## config.mk

```make
export PLATFORM = ihp-sg13g2
export DESIGN_NAME = muldiv_sequencer
export DESIGN_NICKNAME = d
export VERILOG_FILES = /design/src/rtl/muldiv_pkg.sv /design/src/rtl/muldiv_step.sv /design/src/rtl/muldiv_sequencer.sv
export SDC_FILE = /design/constraint.sdc
export NUM_CORES = 1
export LEC_CHECK = 0
export BUFFER_PORTS_ARGS = -buffer_cell sg13g2_buf_2
export CORE_MARGIN = 25
export CORE_UTILIZATION = 30
export DETAILED_ROUTE_END_ITERATION = 16
export SYNTH_ARGS = -nofsm -noshare
export SYNTH_HDL_FRONTEND = slang
export SYNTH_SLANG_ARGS = --single-unit
```

## constraint.sdc

```tcl
create_clock -name clk -period 6.9 [get_ports clk]
set_input_delay 1.38 -clock clk [delete_from_list [all_inputs] [get_ports clk]]
set_output_delay 1.38 -clock clk [all_outputs]
set_load 0.005 [all_outputs]
```

## src/rtl/muldiv_pkg.sv

```systemverilog
// Shared constants and helpers for the multi-cycle multiply/divide sequencer.
// Optional divide support is compiled in with the MULDIV_DIV_EN macro.
package muldiv_pkg;

  // ALU control codes handled by the sequencer
  localparam logic [3:0] OP_MULT  = 4'b1000;
  localparam logic [3:0] OP_MULTU = 4'b1001;
  localparam logic [3:0] OP_DIV   = 4'b1011;
  localparam logic [3:0] OP_DIVU  = 4'b1100;

  localparam int unsigned DEF_WIDTH = 32;
  localparam int unsigned DEF_CNT_W = $clog2(DEF_WIDTH);

  typedef enum logic [1:0] {
    ST_IDLE = 2'd0,
    ST_CALC = 2'd1,
    ST_SIGN = 2'd2,
    ST_DONE = 2'd3
  } state_t;

  // Codes that start an operation in this build
  function automatic logic op_legal(input logic [3:0] op);
`ifdef MULDIV_DIV_EN
    return (op == OP_MULT) || (op == OP_MULTU) || (op == OP_DIV) || (op == OP_DIVU);
`else
    return (op == OP_MULT) || (op == OP_MULTU);
`endif
  endfunction

  // Operands are treated as two's complement
  function automatic logic op_signed(input logic [3:0] op);
    return (op == OP_MULT) || (op == OP_DIV);
  endfunction

  function automatic logic op_is_div(input logic [3:0] op);
    return (op == OP_DIV) || (op == OP_DIVU);
  endfunction

endpackage

```

## src/rtl/muldiv_step.sv

```systemverilog
// One radix-2 iteration of the multiply/divide datapath (purely combinational).
// Optional macro: MULDIV_DIV_EN adds the restoring-division step.
// Ports:
//   is_div   in   1      select divide step (only with MULDIV_DIV_EN)
//   acc      in   WIDTH  partial product upper half / partial remainder
//   mq       in   WIDTH  multiplier (shifting out) / dividend->quotient
//   opnd     in   WIDTH  multiplicand / divisor magnitude
//   acc_nxt  out  WIDTH  acc after this step
//   mq_nxt   out  WIDTH  mq after this step
module muldiv_step
  import muldiv_pkg::*;
#(
  parameter int unsigned WIDTH = DEF_WIDTH
) (
`ifdef MULDIV_DIV_EN
  input  logic             is_div,
`endif
  input  logic [WIDTH-1:0] acc,
  input  logic [WIDTH-1:0] mq,
  input  logic [WIDTH-1:0] opnd,
  output logic [WIDTH-1:0] acc_nxt,
  output logic [WIDTH-1:0] mq_nxt
);

  // Shift-add: add multiplicand when the multiplier LSB is set, then shift
  // {carry, acc, mq} right; the carry lands in acc's MSB.
  logic [WIDTH-1:0] addend;
  logic [WIDTH:0]   sum;
  logic [WIDTH-1:0] mul_acc;
  logic [WIDTH-1:0] mul_mq;

  assign addend  = mq[0] ? opnd : '0;
  assign sum     = {1'b0, acc} + {1'b0, addend};
  assign mul_acc = sum[WIDTH:1];
  assign mul_mq  = {sum[0], mq[WIDTH-1:1]};

`ifdef MULDIV_DIV_EN
  // Restoring divide: shift the next dividend bit into the remainder and
  // subtract the divisor when it fits. The true difference is below the
  // divisor, so the low WIDTH bits of the subtraction are exact.
  logic [WIDTH:0]   shifted;
  logic             fits;
  logic [WIDTH-1:0] sub;
  logic [WIDTH-1:0] div_acc;
  logic [WIDTH-1:0] div_mq;

  assign shifted = {acc, mq[WIDTH-1]};
  assign fits    = shifted >= {1'b0, opnd};
  assign sub     = shifted[WIDTH-1:0] - opnd;
  assign div_acc = fits ? sub : shifted[WIDTH-1:0];
  assign div_mq  = {mq[WIDTH-2:0], fits};

  assign acc_nxt = is_div ? div_acc : mul_acc;
  assign mq_nxt  = is_div ? div_mq  : mul_mq;
`else
  assign acc_nxt = mul_acc;
  assign mq_nxt  = mul_mq;
`endif

endmodule

```

## src/rtl/muldiv_sequencer.sv

```systemverilog
// Multi-cycle MULT/MULTU (and optional DIV/DIVU) sequencer owning HI/LO.
// Optional macro: MULDIV_DIV_EN enables the divide codes and hardware.
// Ports:
//   clk    in   1      rising-edge clock
//   rst_n  in   1      synchronous active-low reset
//   start  in   1      request, sampled only while idle
//   op     in   4      ALU control code
//   a      in   WIDTH  rs operand (multiplicand / dividend)
//   b      in   WIDTH  rt operand (multiplier / divisor)
//   busy   out  1      operation in flight, stalls the pipeline
//   done   out  1      one-cycle pulse, HI/LO valid
//   hi     out  WIDTH  product upper half / remainder
//   lo     out  WIDTH  product lower half / quotient
module muldiv_sequencer
  import muldiv_pkg::*;
#(
  parameter int unsigned WIDTH = DEF_WIDTH
) (
  input  logic             clk,
  input  logic             rst_n,
  input  logic             start,
  input  logic [3:0]       op,
  input  logic [WIDTH-1:0] a,
  input  logic [WIDTH-1:0] b,
  output logic             busy,
  output logic             done,
  output logic [WIDTH-1:0] hi,
  output logic [WIDTH-1:0] lo
);

  localparam int unsigned CNT_W = $clog2(WIDTH);

  state_t             state;
  state_t             state_n;
  logic [CNT_W-1:0]   cnt;
  logic [WIDTH-1:0]   acc;
  logic [WIDTH-1:0]   mq;
  logic [WIDTH-1:0]   opnd;
  logic               neg_lo;
`ifdef MULDIV_DIV_EN
  logic               is_div;
  logic               neg_hi;
  logic               dbz;
`endif

  logic               load;
  logic               step_en;
  logic               commit;
  logic               busy_nxt;
  logic               done_nxt;
  logic [WIDTH-1:0]   acc_nxt;
  logic [WIDTH-1:0]   mq_nxt;
  logic               sgn;
  logic [WIDTH-1:0]   mag_a;
  logic [WIDTH-1:0]   mag_b;
  logic [2*WIDTH-1:0] prod;
  logic [WIDTH-1:0]   hi_fix;
  logic [WIDTH-1:0]   lo_fix;

  // State register
  always_ff @(posedge clk) begin
    if (!rst_n) state <= ST_IDLE;
    else        state <= state_n;
  end

  // Next-state logic
  always_comb begin
    state_n = state;
    case (state)
      ST_IDLE: if (start && op_legal(op)) state_n = ST_CALC;
      ST_CALC: if (cnt == CNT_W'(WIDTH - 1)) state_n = ST_SIGN;
      ST_SIGN: state_n = ST_DONE;
      ST_DONE: state_n = ST_IDLE;
      default: state_n = ST_IDLE;
    endcase
  end

  // Output / control decode; busy and done are registered from the next state
  always_comb begin
    load     = 1'b0;
    step_en  = 1'b0;
    commit   = 1'b0;
    busy_nxt = (state_n != ST_IDLE);
    done_nxt = (state_n == ST_DONE);
    case (state)
      ST_IDLE: load    = start && op_legal(op);
      ST_CALC: step_en = 1'b1;
      ST_SIGN: commit  = 1'b1;
      default: ;
    endcase
  end

  // Operand magnitudes for the signed codes
  assign sgn   = op_signed(op);
  assign mag_a = (sgn && a[WIDTH-1]) ? -a : a;
  assign mag_b = (sgn && b[WIDTH-1]) ? -b : b;

  muldiv_step #(.WIDTH(WIDTH)) u_step (
`ifdef MULDIV_DIV_EN
    .is_div  (is_div),
`endif
    .acc     (acc),
    .mq      (mq),
    .opnd    (opnd),
    .acc_nxt (acc_nxt),
    .mq_nxt  (mq_nxt)
  );

  // Sign fix-up of the unsigned result; divide by zero bypasses the quotient
  // negation so LO is all ones, while HI = +/-|a| reconstructs a.
  always_comb begin
    prod   = {acc, mq};
    if (neg_lo) prod = -prod;
    hi_fix = prod[2*WIDTH-1:WIDTH];
    lo_fix = prod[WIDTH-1:0];
`ifdef MULDIV_DIV_EN
    if (is_div) begin
      lo_fix = dbz ? '1 : (neg_lo ? -mq : mq);
      hi_fix = neg_hi ? -acc : acc;
    end
`endif
  end

  // Iteration datapath and counter
  always_ff @(posedge clk) begin
    if (!rst_n) begin
      cnt    <= '0;
      acc    <= '0;
      mq     <= '0;
      opnd   <= '0;
      neg_lo <= 1'b0;
`ifdef MULDIV_DIV_EN
      is_div <= 1'b0;
      neg_hi <= 1'b0;
      dbz    <= 1'b0;
`endif
    end else if (load) begin
      cnt    <= '0;
      acc    <= '0;
      neg_lo <= sgn && (a[WIDTH-1] ^ b[WIDTH-1]);
`ifdef MULDIV_DIV_EN
      is_div <= op_is_div(op);
      neg_hi <= sgn && a[WIDTH-1];
      dbz    <= (b == '0);
      if (op_is_div(op)) begin
        mq   <= mag_a;
        opnd <= mag_b;
      end else begin
        mq   <= mag_b;
        opnd <= mag_a;
      end
`else
      mq     <= mag_b;
      opnd   <= mag_a;
`endif
    end else if (step_en) begin
      acc <= acc_nxt;
      mq  <= mq_nxt;
      cnt <= cnt + CNT_W'(1);
    end
  end

  // Architectural HI/LO and handshake outputs
  always_ff @(posedge clk) begin
    if (!rst_n) begin
      hi   <= '0;
      lo   <= '0;
      busy <= 1'b0;
      done <= 1'b0;
    end else begin
      busy <= busy_nxt;
      done <= done_nxt;
      if (commit) begin
        hi <= hi_fix;
        lo <= lo_fix;
      end
    end
  end

endmodule

```

* After elaboration in Yosys (flattened, before gate mapping) *
Index checks and enable logic that the tools add are counted.

storage, ports and cells
  bits in registers = 170
  bits in latches = 0
  RAM bits = 0
  memory bits (read-only) = 0
  input bits = 71
  output and inout bits = 66
  logic and storage cells = 47
  memories kept = 0

operators by class
  $add $sub $neg = 5
  multipliers = 0
  div/mod/pow operators = 0
  $lt $le $gt $ge = 0
  eq/ne operators = 8
  shift-type cells = 0
  muxes and demuxes = 12
  bitwise gates (word level) = 2
  reductions and logical operators = 10

operators with widths
  operator             count
  $mux 32              5
  $mux 64              1
  $neg 32->32          2
  $neg 64->64          1
  $add 32x32->33       1
  $eq 4x4->1 const B   3
  $pmux 2 s4           1
  $eq 2x2->1 const B   3
  $add 5x1->5 const B  1
  $eq 5x5->1 const B   1
  $logic_and 1x1->1    4
  $mux 2               2
  $reduce_bool 2->1    2
  $mux 1               3
  $eq 2x1->1 const B   1
  $logic_not 2->1      1
  $logic_or 1x1->1     2
  $reduce_or 2->1      1
  $not 1->1            1
  $xor 1x1->1          1

* Longest topological paths before layout *
Gate-level depths: netlist (run 1).

  depth in word-level cells = 6
  mapped depth = 19
  depth with buffers taken out = 12

* Hierarchy *
A second synthesis (run 1) with hierarchy kept.

unflattened totals
  cell total of the unflattened synthesis = 1777
  area, all modules = 23616.4 µm²

by module, submodules not included
  module            times used  cells each  area each (µm²)  seq. area each (µm²)
  muldiv_sequencer  1           1244        18587.8          8328.1
  muldiv_step       1           533         5028.6           0.0

* Worst setup path after synthesis (run 1) *
No wires, ideal clock.

  path type = input -> register
  start point = in b[1]
  end point = reg mq[31]
  setup time = 128 ps
  arrival = 3384 ps
  data required time = 6772 ps
  path slack = 3387 ps
  stages = 18
  path buffers = 6
  cell sequence = buf_2 -> nor4_2 -> and4_1 -> buf_2 -> nand4_1 -> buf_2 -> or3_1 -> buf_2 -> or4_1 -> buf_1 -> or4_1 -> buf_4 -> nor4_1 -> nand2b_1 -> or2_1 -> o21ai_1 -> nand4_1 -> o21ai_1

between the ends
  cells in the longest elaborated chain, start to end = 3

ends and longest elaborated chain
  element               RTL line                 text
  from (decl)           muldiv_sequencer.sv:24   input logic [WIDTH-1:0] b,
  $neg 32->32           muldiv_sequencer.sv:96   assign mag_b = (sgn && b[WIDTH-1]) ? -b : b;
  $mux 32               muldiv_sequencer.sv:96
  $mux 32               muldiv_sequencer.sv:137  end else if (load) begin
  to (signal assigned)  muldiv_sequencer.sv:153  mq <= mag_b;
  to (signal assigned)  muldiv_sequencer.sv:158  mq <= mq_nxt;
  to (decl)             muldiv_sequencer.sv:37   logic [WIDTH-1:0] mq;

Every way passes these cells.
A chain may end at the register's enable or synchronous reset.

* Final worst setup path (run 1) *
  start point = in b[0]
  end point = reg mq[31]

The elaborated chain is that of the path after synthesis.

==> results by group, run 1 <==
STA
  • Worst Tran Pin Value: 0.5458 ns
  • Slew headroom: 78.23%
  • Clock skew: 0.007177 ns
  • Total Neg Setup Slack: 0 ns
  • Fin crit period: 3.420 ns
  • RSZ-0062 raised after global routing: false
  • Pins over their fanout limit: 1
  • Max Fclk: 292.4 MHz
  • Final worst slack: 3.480 ns
  • Final Hold Fails: 0
  • Fin crit share: 49.57%
  • Max Slew Vio Count: 0
  • Setup Viol. Count Final: 0

CTS
  • TritonCTS clock tree: done
  • Number of hold buffers added after CTS: 0
  • Depth of the CTS H-tree: 5
  • Clock sinks: 170
  • Num CTS Buffers: 49
  • Skew-Pair Late Insertion Delay: 0.29 ns
  • Root Driver: buf_16
  • Max Buffers Root-to-Sink: 3
  • Post-CTS Setup Bufs: 0
  • Post-CTS sizing: 0
  • Clk slew on worst S/H paths: 0.02 ns

Synthesis
  • Yosys reg bits: 170
  • Unique masters post-synth: 32
  • Synth Flop Type: dfrbpq_1
  • Syn Inst Count: 1765
  • Synth Area per Inst: 13.13 um^2
  • Synth Cell Area: 23180 um^2
  • Sequential-to-total area share from yosys stat: 35.93%
  • Yosys warning count: 1

Route
  • Pre-Repair DR Iteration Count: 5
  • Remaining DRCs: 0
  • Vias per cell: 5.904
  • WL Metal3: 24660 um
  • Routed WL: 54230 um
  • DR iter-0 viols: 858
  • Metal4 wire len: 1726 um
  • Post-route ant nets: 0
  • DRT Metal2 WL: 27850 um
  • Wire length per cell: 26.71 um
  • Vias: 11990

Global route
  • Vias in the first global route: 11910
  • Total GRT Usage: 6.519%
  • Largest net degree at the start of global routing: 17
  • Remaining global-route overflow: 0
  • Global-route wire length before repair: 82090 um
  • Antenna violations before repair: 0

Die
  • Die X: 328.0 um
  • Rows: 73
  • CORE AREA: 76560 um^2
  • Initial Util: 30.27%
  • TAP cells: 0
  • Die Area: 107600 um^2
  • Die Ht: 328.0 um
  • IO Pins: 137

Setup path
  • Crit Path Max Fanout: 5
  • CP Cell Sequence: buf_2 > nor4_2 > and4_1 > nand4_1 > or3_1 > or4_1 > or4_1 > nor4_1 > nand2b_1 > or2_1 > o21ai_1 > nand4_1 > o21ai_1
  • Slowest stage delay, CP: 0.25 ns
  • Worst R2R Path Depth: 13
  • Reg2Reg Launch Point: mq[0]
  • R2R Setup Slk: 3.83 ns
  • Kind of critical path: input pin to flop
  • Endpoint class of the critical path: flop
  • CP startpoint kind: input pin
  • Arrival time at the worst endpoint: 3.58 ns
  • Slowest cell on crit path: and4_1
  • WP data required: 7.06 ns
  • RR Endpoint: acc[29]

Final layout
  • Nets: 2093
  • Area delta synth->final: 16.98%
  • Diodes inserted: 0
  • Share of cells above drive strength 1: 9.458%
  • Fill count: 5015

Power and ir drop
  • Leakage: 3213 nW
  • Peak VDD IR: 2.841 mV
  • PwrDens: 110.2 nW/um^2

Min path
  • Hold Path Class: flop to flop
  • Hold Crit Depth: 2
  • Hold path endpoint: hi[8]
  • Hold Crit Start: hi[8]

Job
  • Max-cap violation count: 0

Place
  • Placed wire-length estimate: 43770 um
  • Final Wtd Congestion: 0.5183
  • Port Buf Inserts: 136
  • Dpl ws: 3.104 ns

Outcome
  • Failing checks: max-fanout violations
  • Outcome: complete, but fails checks
cell type report:
class | instances | area, um^2 | share of cell area [%]
multi-input cells | 1319 | 12840 | 47.35
flip-flops and latches | 170 | 8328 | 30.72
clock buffers | 49 | 2223 | 8.198
repair buffers | 271 | 2214 | 8.164
tie cells | 170 | 1234 | 4.551
inverters | 41 | 223.2 | 0.8231
clock inverters | 10 | 54.43 | 0.2008
critical path, delay by kind of cell:
family                 cells  cell delay, ns
AND/OR/NAND/NOR           10            1.94
AO/OA/AOI/OAI              2            0.18
buffers and inverters      1            0.09
sequential cells by signal (all words and copies together) (netlist names):
signal	flops
done	1
opnd	32
hi	32
busy	1
acc	32
cnt	5
mq	32
lo	32
neg_lo	1
state	2
worst max path at each step:
stage / start / end / slack (ns)
6_report: b[0] / mq[31] / 3.48
5_1_grt: a[0] / opnd[30] / 3.24
2_1_floorplan: b[1] / mq[31] / 3.39
3_3_place_gp: a[0] / opnd[30] / 3.13
3_5_place_dp: a[0] / opnd[30] / 3.10
4_1_cts: a[0] / opnd[30] / 3.44
synth_stat cells (12+ instances only):
library cell / n / area (um^2)
inv_1: 41 / 223.2
dfrbpq_1: 170 / 8328
xnor2_1: 101 / 1466
buf_1: 212 / 1539
nand3_1: 38 / 344.7
buf_2: 14 / 127.0
nand4_1: 13 / 141.5
nand2b_1: 32 / 290.3
a221oi_1: 17 / 246.8
and2_1: 31 / 281.2
nor2b_1: 39 / 353.8
or2_1: 33 / 299.4
or3_1: 13 / 165.1
a22oi_1: 24 / 260.4
a21oi_1: 148 / 1343
o21ai_1: 169 / 1533
nor2_1: 230 / 1669
mux2_1: 16 / 290.3
nand3b_1: 12 / 152.4
xor2_1: 85 / 1234
nor3_1: 59 / 535.2
nand2_1: 208 / 1510
placed cells by master (no fill, tap or decap), types with 24 or more instances in the layout:
cell type and instances:
nor2_1 230, nand2_1 208, dfrbpq_1 170, tiehi 170, o21ai_1 169, a21oi_1 148
buf_2 136, buf_1 135, xnor2_1 101, xor2_1 85, nor3_1 59, inv_1 51
buf_16 49, nor2b_1 39, nand3_1 38, or2_1 33, nand2b_1 32, and2_1 31
a22oi_1 24
report_power, final:
| part | switching (W) | internal (W) |
|---|---|---|
| Clock | 0.000400 | 0.00103 |
| Combinational | 0.000118 | 0.0000675 |
| Sequential | 0.0000125 | 0.00135 |
per-layer routing:
metal	track usage (%)	up-vias	share of wire, %
Metal5	0	-	0
Metal4	0.1496	0	3.2
Metal3	10.75	270	45
Metal2	15.65	5466	51
Metal1	-	6249	-
cells by family after synthesis:
group / after synthesis / share of synthesized area, %
buffers and inverters: 275 / 8.651
AOI/OAI and AO/OA: 370 / 15.26
other: 1 / 0.03131
xor gates and xnor gates: 186 / 11.65
and+or+nand+nor: 747 / 27.22
DFF: 170 / 35.93
muxes: 16 / 1.253
stage by stage:
step	total power (W)	area (um^2)	std cells	utilization (%)	hold WS (ns)
2_1_floorplan	0.001512	24400	1934	-	0.2699
6_report	0.002988	27110	2030	35.42	0.2777
3_5_place_dp	0.001559	24840	1971	32.44	0.2753
3_3_place_gp	0.001556	24840	1971	32.44	0.2719
4_1_cts	0.002999	27110	2030	35.42	0.2813
5_1_grt	0.003069	27110	2030	35.42	0.3006
No activity file was read; power rests on OpenSTA's default activity.
==> inputs of run 2 (changes only) <==
==> constraint.sdc (replaced) <==
create_clock -name clk -period 3.35 [get_ports clk]
set_input_delay 0.67 -clock clk [delete_from_list [all_inputs] [get_ports clk]]
set_output_delay 0.67 -clock clk [all_outputs]
set_load 0.005 [all_outputs]
==> run 2 against run 1 <==
The run still ends with max-fanout violations unresolved. Via count fell by 0.10%. Clock power up 110%. Design area barely moved. Clock-buffer cell count unchanged. Sequential cell count unchanged. Die area unchanged. Clock skew is 0.0029 ns higher. Cell count about the same. Combinational power is 110% higher. Non-clock buffer count increased by 2. Hold slack better by 0.00066 ns. Largest cell class unchanged. Largest power group unchanged.
==> results by group, run 2 (same netlist as run 1, synthesis figures left out) <==
Power and ir drop
  • Part of the power in registers: 45.7% (about the same)
  • Peak VDD IR: 7.345 mV (+160%)
  • Sw frac: 17.88% (+0.14 points)
  • NetSw: 0.001102 W (+110%)
  • Internal power: 0.005058 W (+110%)
  • Leakage: 3204 nW (-0.26%)
  • PwrDens: 227.2 nW/um^2 (+110%)
  • Combinational power share: 6.3% (about the same)
  • Clk network pwr share: 48.0% (about the same)

STA
  • Max Slew Vio Count: 0 (unchanged)
  • RSZ-0062 raised after global routing: false
  • Total Neg Setup Slack: 0 ns (unchanged)
  • Clock skew: 0.01004 ns (+0.002864 ns)
  • Slew headroom: 76.21% (-2.0 points)
  • Fin crit period: 2.906 ns
  • Fin crit share: 86.75%
  • Pins over their fanout limit: 1 (unchanged)
  • Worst Tran Pin Value: 0.5965 ns (+0.05074 ns)
  • Final Hold Fails: 0 (unchanged)
  • Setup Viol. Count Final: 0 (unchanged)
  • Max Fclk: 344.1 MHz

Setup path
  • Crit Path Max Fanout: 8 (+3)
  • Critical Path Sink: acc[29]
  • CP Cell Sequence: buf_2 > buf_1 > inv_1 > buf_1 > a221oi_1 > a21oi_1 > o21ai_1 > a22oi_1 > nor3_1 > a221oi_1 > o21ai_1 > nand4_1 > and4_1 > xnor2_1 > a21oi_1
  • WP data required: 3.52 ns (-3.54 ns)
  • CP startpoint kind: flop
  • WP depth: 15 (+2)
  • RR Endpoint: acc[29]
  • CP bufs+invs: 4 (+3)
  • Reg2Reg Launch Point: mq[0]
  • Slowest stage delay, CP: 0.28 ns (+0.03 ns)
  • R2R Setup Slk: 0.44 ns (-3.39 ns)
  • Slowest cell on crit path: a221oi_1
  • Worst Setup SP: mq[0]
  • Crit-path leading delay family: compound AO/OA/AOI/OAI gates
  • Kind of critical path: flop to flop
  • Arrival time at the worst endpoint: 3.07 ns (-0.51 ns)
  • Worst R2R Path Depth: 15 (+2)
  • Endpoint class of the critical path: flop

Global route
  • Remaining global-route overflow: 0 (unchanged)
  • Largest net degree at the start of global routing: 17 (unchanged)
  • Total GRT Usage: 6.572% (+0.053 points)
  • Antenna violations before repair: 0 (unchanged)
  • Vias in the first global route: 11950 (+0.37%)
  • Global-route wire length before repair: 82650 um (+0.68%)

CTS
  • Number of hold buffers added after CTS: 0 (unchanged)
  • Post-CTS sizing: 0 (unchanged)
  • Root Driver: buf_16
  • Skew-Pair Late Insertion Delay: 0.30 ns (about the same)
  • Depth of the CTS H-tree: 5 (unchanged)
  • Clk slew on worst S/H paths: 0.02 ns (about the same)
  • Max Buffers Root-to-Sink: 3 (unchanged)
  • Clock sinks: 170 (unchanged)
  • Post-CTS Setup Bufs: 0 (unchanged)
  • TritonCTS clock tree: done
  • Num CTS Buffers: 49 (unchanged)

Die
  • Rows: 73 (unchanged)
  • Die X: 328.0 um (unchanged)
  • Die Ht: 328.0 um (unchanged)
  • IO Pins: 137 (unchanged)
  • TAP cells: 0 (unchanged)
  • Die Area: 107600 um^2 (unchanged)
  • CORE AREA: 76560 um^2 (unchanged)
  • Initial Util: 30.27% (unchanged)

Route
  • Metal4 wire len: 1678 um (-2.8%)
  • Remaining DRCs: 0 (unchanged)
  • Routed WL: 54760 um (+0.98%)
  • WL Metal3: 24440 um (-0.86%)
  • Vias per cell: 5.892 (-0.20%)
  • DR iter-0 viols: 664 (-23%)
  • Pre-Repair DR Iteration Count: 5 (unchanged)
  • DRT Metal2 WL: 28640 um (+2.9%)
  • Post-route ant nets: 0 (unchanged)
  • Wire length per cell: 26.95 um (+0.88%)
  • Vias: 11970 (-0.10%)

Final layout
  • Area delta synth->final: 17.06% (about the same)
  • Fill count: 5024 (+0.18%)
  • Area of the multi-input gates: 12840 um^2 (unchanged)
  • Diodes inserted: 0 (unchanged)
  • Register area: 8328 um^2 (unchanged)
  • Commonest non-fill, non-tap cells in the layout: nor2_1, nand2_1, dfrbpq_1, tiehi, o21ai_1
  • Final Cell Area: 27130 um^2 (about the same)
  • Nets: 2095 (+0.096%)
  • Commonest non-fill, non-tap cell in the layout: nor2_1
  • Share of cells above drive strength 1: 9.547% (+0.089 points)

Job
  • Max-cap violation count: 0 (unchanged)

Place
  • Port Buf Inserts: 136 (unchanged)
  • Placed instance area: 24850 um^2 (about the same)
  • Placed wire-length estimate: 43860 um (+0.20%)
  • Final Wtd Congestion: 0.5182 (about the same)

Outcome
  • Outcome: complete, but fails checks
  • Failing checks: max-fanout violations

Min path
  • Hold Path Class: flop to flop
==> run 2: changes by cell type in the layout (fill, tap and decap cells not counted), sizes merged <==
| cell | before | now |
|---|---|---|
| buf | 320 | 322 |
==> run 2: worst min path at each step <==
| stage | cells after the start | to | slack, ns | startpoint |
|---|---|---|---|---|
| after floorplan | 2 | hi[28] | 0.27 | hi[28] |
| after global placement | 2 | hi[14] | 0.27 | hi[14] |
| after detailed placement | 2 | hi[17] | 0.28 | hi[17] |
| after CTS | 2 | hi[17] | 0.28 | hi[17] |
| after global routing | 2 | hi[18] | 0.30 | hi[18] |
| final | 2 | hi[12] | 0.28 | hi[12] |
==> run 2: power groups by stage <==
stage / Clock, W / Combinational [W] / Sequential (W)
global route: 0.00308 / 0.000430 / 0.00282
CTS: 0.00299 / 0.000385 / 0.00281
floorplan: 0 / 0.000301 / 0.00281
finish: 0.00296 / 0.000389 / 0.00281
global placement: 0 / 0.000376 / 0.00283
detailed placement: 0 / 0.000383 / 0.00283
==> run 2: worst register-to-register path, delay by kind of cell, from the launching register on <==
kind,cells,stage delay [ns]
AOI/OAI and AO/OA,7,1.25
buffers and inverters,4,0.71
and+or+nand+nor,3,0.46
DFF,1,0.26
xor gates and xnor gates,1,0.10
==> run 2: cell type report <==
class,instances,area share [%]
clock buffer,49,8.192
multi-input combinational,1319,47.32
clock inverter,10,0.2006
sequential,170,30.70
timing repair buffer,273,8.226
tie,170,4.548
inverter,41,0.8226
==> run 2: stage by stage <==
step / worst slack (ns) / power [W] / instances / hold slack, ns / utilization [%]
finish: 0.4437 / 0.006163 / 2032 / 0.2783 / 35.44
global route: 0.1573 / 0.006330 / 2032 / 0.2984 / 35.44
CTS: 0.4491 / 0.006186 / 2032 / 0.2836 / 35.44
detailed placement: 0.2766 / 0.003216 / 1973 / 0.2768 / 32.46
global placement: 0.2735 / 0.003209 / 1973 / 0.2746 / 32.46
floorplan: 0.5475 / 0.003114 / 1934 / 0.2699 / -
==> run 2: layer usage <==
layer | GRT usage [%] | part of all wire, %
Metal4 | 0.07480 | 3.1
Metal2 | 16.10 | 52
Metal5 | 0 | 0
Metal3 | 10.65 | 45
==> inputs of run 3 (changes only) <==
--- a/config.mk
+++ b/config.mk
@@ -5,10 +5,12 @@
 export SDC_FILE = /design/constraint.sdc
 export NUM_CORES = 1
 export LEC_CHECK = 0
+export ABC_AREA = 1
 export BUFFER_PORTS_ARGS = -buffer_cell sg13g2_buf_2
 export CORE_MARGIN = 25
 export CORE_UTILIZATION = 30
 export DETAILED_ROUTE_END_ITERATION = 16
+export REMOVE_ABC_BUFFERS = 1
 export SYNTH_ARGS = -nofsm -noshare
 export SYNTH_HDL_FRONTEND = slang
 export SYNTH_SLANG_ARGS = --single-unit
==> run 3 against run 2 <==
The flow still finishes with violations (max-fanout violations). Non-clock buffer count grew 50. Hold slack gained 0.012 ns. Cell count shrank 6.5%. Maximum frequency shrank 7.1%. Largest power group is now sequential cells. Power shrank 13%. First-iteration DRC count shrank 29%. Die area shrank 13%. Clock power shrank 28%. Critical path depth grew 15.
==> results by group, run 3 <==
Route
  • Post-route ant nets: 0 (unchanged)
  • Pre-Repair DR Iteration Count: 4 (-1)
  • Remaining DRCs: 0 (unchanged)
  • Routed WL: 46640 um (-15%)
  • Vias per cell: 5.509 (-6.5%)
  • Metal4 wire len: 1008 um (-40%)
  • DR iter-0 viols: 472 (-29%)
  • Wire length per cell: 24.55 um (-8.9%)
  • DRT Metal2 WL: 24750 um (-14%)
  • Vias: 10470 (-13%)
  • WL Metal3: 20850 um (-15%)

Synthesis
  • Synth Flop Type: dfrbpq_1
  • Synth Cell Area: 19590 um^2 (-15%)
  • Leading area contributor after synthesis: dfrbpq_1
  • Most frequent cell after synthesis: nand2_1
  • Sequential-to-total area share from yosys stat: 42.52% (+6.6 points)
  • Unique masters post-synth: 28 (-13%)
  • Top cells by area, synth: dfrbpq_1, nand2_1, xnor2_1
  • Syn Inst Count: 1430 (-19%)
  • Yosys warning count: 1 (unchanged)
  • Synth top cells by count: nand2_1, dfrbpq_1, o21ai_1
  • Yosys reg bits: 170 (unchanged)
  • Synth Area per Inst: 13.70 um^2 (+4.3%)
  • Top cell type's share of synthesized area: 42.52% (+6.6 points)

Global route
  • Total GRT Usage: 6.460% (-0.11 points)
  • Remaining global-route overflow: 0 (unchanged)
  • Global-route wire length before repair: 70190 um (-15%)
  • Vias in the first global route: 10540 (-12%)
  • Largest net degree at the start of global routing: 17 (unchanged)
  • Antenna violations before repair: 0 (unchanged)

Power and ir drop
  • NetSw: 0.0009749 W (-12%)
  • Power, Total: 0.005361 W (-13%)
  • Combinational power share: 7.4% (+1.1 points)
  • Internal power: 0.004383 W (-13%)
  • Peak VDD IR: 5.891 mV (-20%)
  • Sw frac: 18.19% (+0.31 points)
  • Clk network pwr share: 39.7% (-8.3 points)
  • Part of the power in registers: 52.8% (+7.1 points)
  • Leakage: 2597 nW (-19%)
  • PwrDens: 219.2 nW/um^2 (-3.5%)

Die
  • Die Ht: 305.5 um (-6.8%)
  • Initial Util: 30.35% (+0.071 points)
  • Die X: 305.5 um (-6.8%)
  • Die Area: 93350 um^2 (-13%)
  • CORE AREA: 64550 um^2 (-16%)
  • TAP cells: 0 (unchanged)
  • Rows: 67 (-8.2%)
  • IO Pins: 137 (unchanged)

CTS
  • Skew-Pair Late Insertion Delay: 0.38 ns (+0.08 ns)
  • Clk slew on worst S/H paths: 0.03 ns (about the same)
  • Depth of the CTS H-tree: 5 (unchanged)
  • Max Buffers Root-to-Sink: 3 (unchanged)
  • Root Driver: buf_8
  • Clock sinks: 170 (unchanged)
  • Num CTS Buffers: 49 (unchanged)
  • TritonCTS clock tree: done

Setup path
  • Kind of critical path: flop to flop
  • Endpoint class of the critical path: flop
  • Slowest stage delay, CP: 0.18 ns (-0.10 ns)
  • Slowest cell on crit path: dfrbpq_2
  • Crit Path Max Fanout: 3 (-5)
  • CP startpoint kind: flop
  • Worst R2R Path Depth: 30 (+15)
  • WP data required: 3.60 ns (+0.08 ns)
  • Arrival time at the worst endpoint: 3.37 ns (+0.30 ns)
  • CP most frequent cell: buf_1

Final layout
  • Commonest non-fill, non-tap cell in the layout: nand2_1
  • Nets: 1963 (-6.3%)
  • Fill count: 4238 (-16%)
  • Register area: 8330 um^2 (about the same)
  • Area delta synth->final: 24.86%
  • Share of cells above drive strength 1: 12.00% (+2.5 points)
  • Diodes inserted: 0 (unchanged)
  • Area of the multi-input gates: 9945 um^2 (-23%)
  • Commonest non-fill, non-tap cells in the layout: nand2_1, buf_1, tiehi, dfrbpq_1, inv_1

Place
  • Port Buf Inserts: 136 (unchanged)
  • Final Wtd Congestion: 0.5306 (+2.4%)
  • Dpl ws: -0.3123 ns (-0.5889 ns)
  • Placed wire-length estimate: 37530 um (-14%)

STA
  • Max Slew Vio Count: 0 (unchanged)
  • Pins over their fanout limit: 1 (unchanged)
  • Clock skew: 0.008664 ns (-0.001377 ns)
  • Final worst slack: 0.2225 ns (-0.2212 ns)
  • Fin crit share: 93.36% (+6.6 points)
  • Slew headroom: 83.12% (+6.9 points)
  • Setup Viol. Count Final: 0 (unchanged)
  • Total Neg Setup Slack: 0 ns (unchanged)
  • Final Hold Fails: 0 (unchanged)
  • Worst Tran Pin Value: 0.4233 ns (-0.1733 ns)
  • Max Fclk: 319.7 MHz (-7.1%)
  • Fin crit period: 3.127 ns (+0.2212 ns)

Job
  • Max-cap violation count: 0 (unchanged)

Min path
  • Hold Path Class: flop to flop
  • Hold Crit Depth: 2 (unchanged)

Outcome
  • Outcome: complete, but fails checks
  • Failing checks: max-fanout violations
## run 3: cell count changes after synthesis, sizes merged, moves of 32 or more
cell	before	now
buf	234	81
nor2	230	126
inv	41	141
a22oi	24	85
xor2	85	37
nand2	208	248
or2	33	1
## run 3: cells by family after synthesis
kind of cell	share of synthesized area, %
other	0.03706
xor gates and xnor gates	10.82
AOI/OAI and AO/OA	18.11
DFF	42.52
and+or+nand+nor	21.39
buffers and inverters	7.115
## run 3: worst max-delay path, delay by kind of cell, from the launching register on
kind / cells / cell delay (ns)
AOI/OAI and AO/OA: 2 / 0.19
buffers and inverters: 10 / 0.68
DFF: 1 / 0.18
and+or+nand+nor: 17 / 1.74
xor gates and xnor gates: 1 / 0.16
## run 3: power by group through the flow
stage | clock network (W) | logic, W | registers (W)
after detailed placement | 0 | 0.000374 | 0.00286
after floorplan | 0 | 0.000221 | 0.00285
after global routing | 0.00226 | 0.000446 | 0.00283
after global placement | 0 | 0.000369 | 0.00285
final | 0.00213 | 0.000398 | 0.00283
after CTS | 0.00217 | 0.000376 | 0.00283
## run 3: cell type report
| class | count | area share, % |
|---|---|---|
| clock buffers | 49 | 6.150 |
| repair buffers | 323 | 10.70 |
| clock inverters | 10 | 0.2226 |
| inverters | 141 | 3.160 |
| multi-input cells | 1037 | 40.66 |
| tie cells | 170 | 5.045 |
| flip-flops and latches | 170 | 34.06 |
## run 3: final timing paths
path,slack [ns],endpoint,start
worst max register to register,0.22,hi[8],mq[0]
worst max-delay path,0.22,hi[8],mq[0]
worst min-delay path,0.29,opnd[0],opnd[0]
worst min register to register,0.29,opnd[0],opnd[0]
## run 3: routing by layer
metal | share of wire, % | vias to the layer above | GRT usage, %
Metal1 | - | 5615 | -
Metal2 | 53 | 4657 | 15.77
Metal3 | 45 | 190 | 10.57
Metal4 | 2.2 | 6 | 0
Metal5 | 0.058 | - | 0
## run 3: per-stage QoR
stage | cells | area [um^2] | hold slack (ns) | util, %
6_report | 1900 | 24460 | 0.2900 | 37.89
5_1_grt | 1900 | 24460 | 0.3108 | 37.89
4_1_cts | 1882 | 24230 | 0.3012 | 37.54
3_5_place_dp | 1823 | 22680 | 0.2925 | 35.13
3_3_place_gp | 1823 | 22680 | 0.2823 | 35.13
2_1_floorplan | 1518 | 20190 | 0.2677 | -
## run 3: repair_timing
action                     4_1_cts  5_1_grt
gates resized for setup          0       22
hold buffers                     0        0
setup buffers                    0       18
setup endpoints to repair        0       23
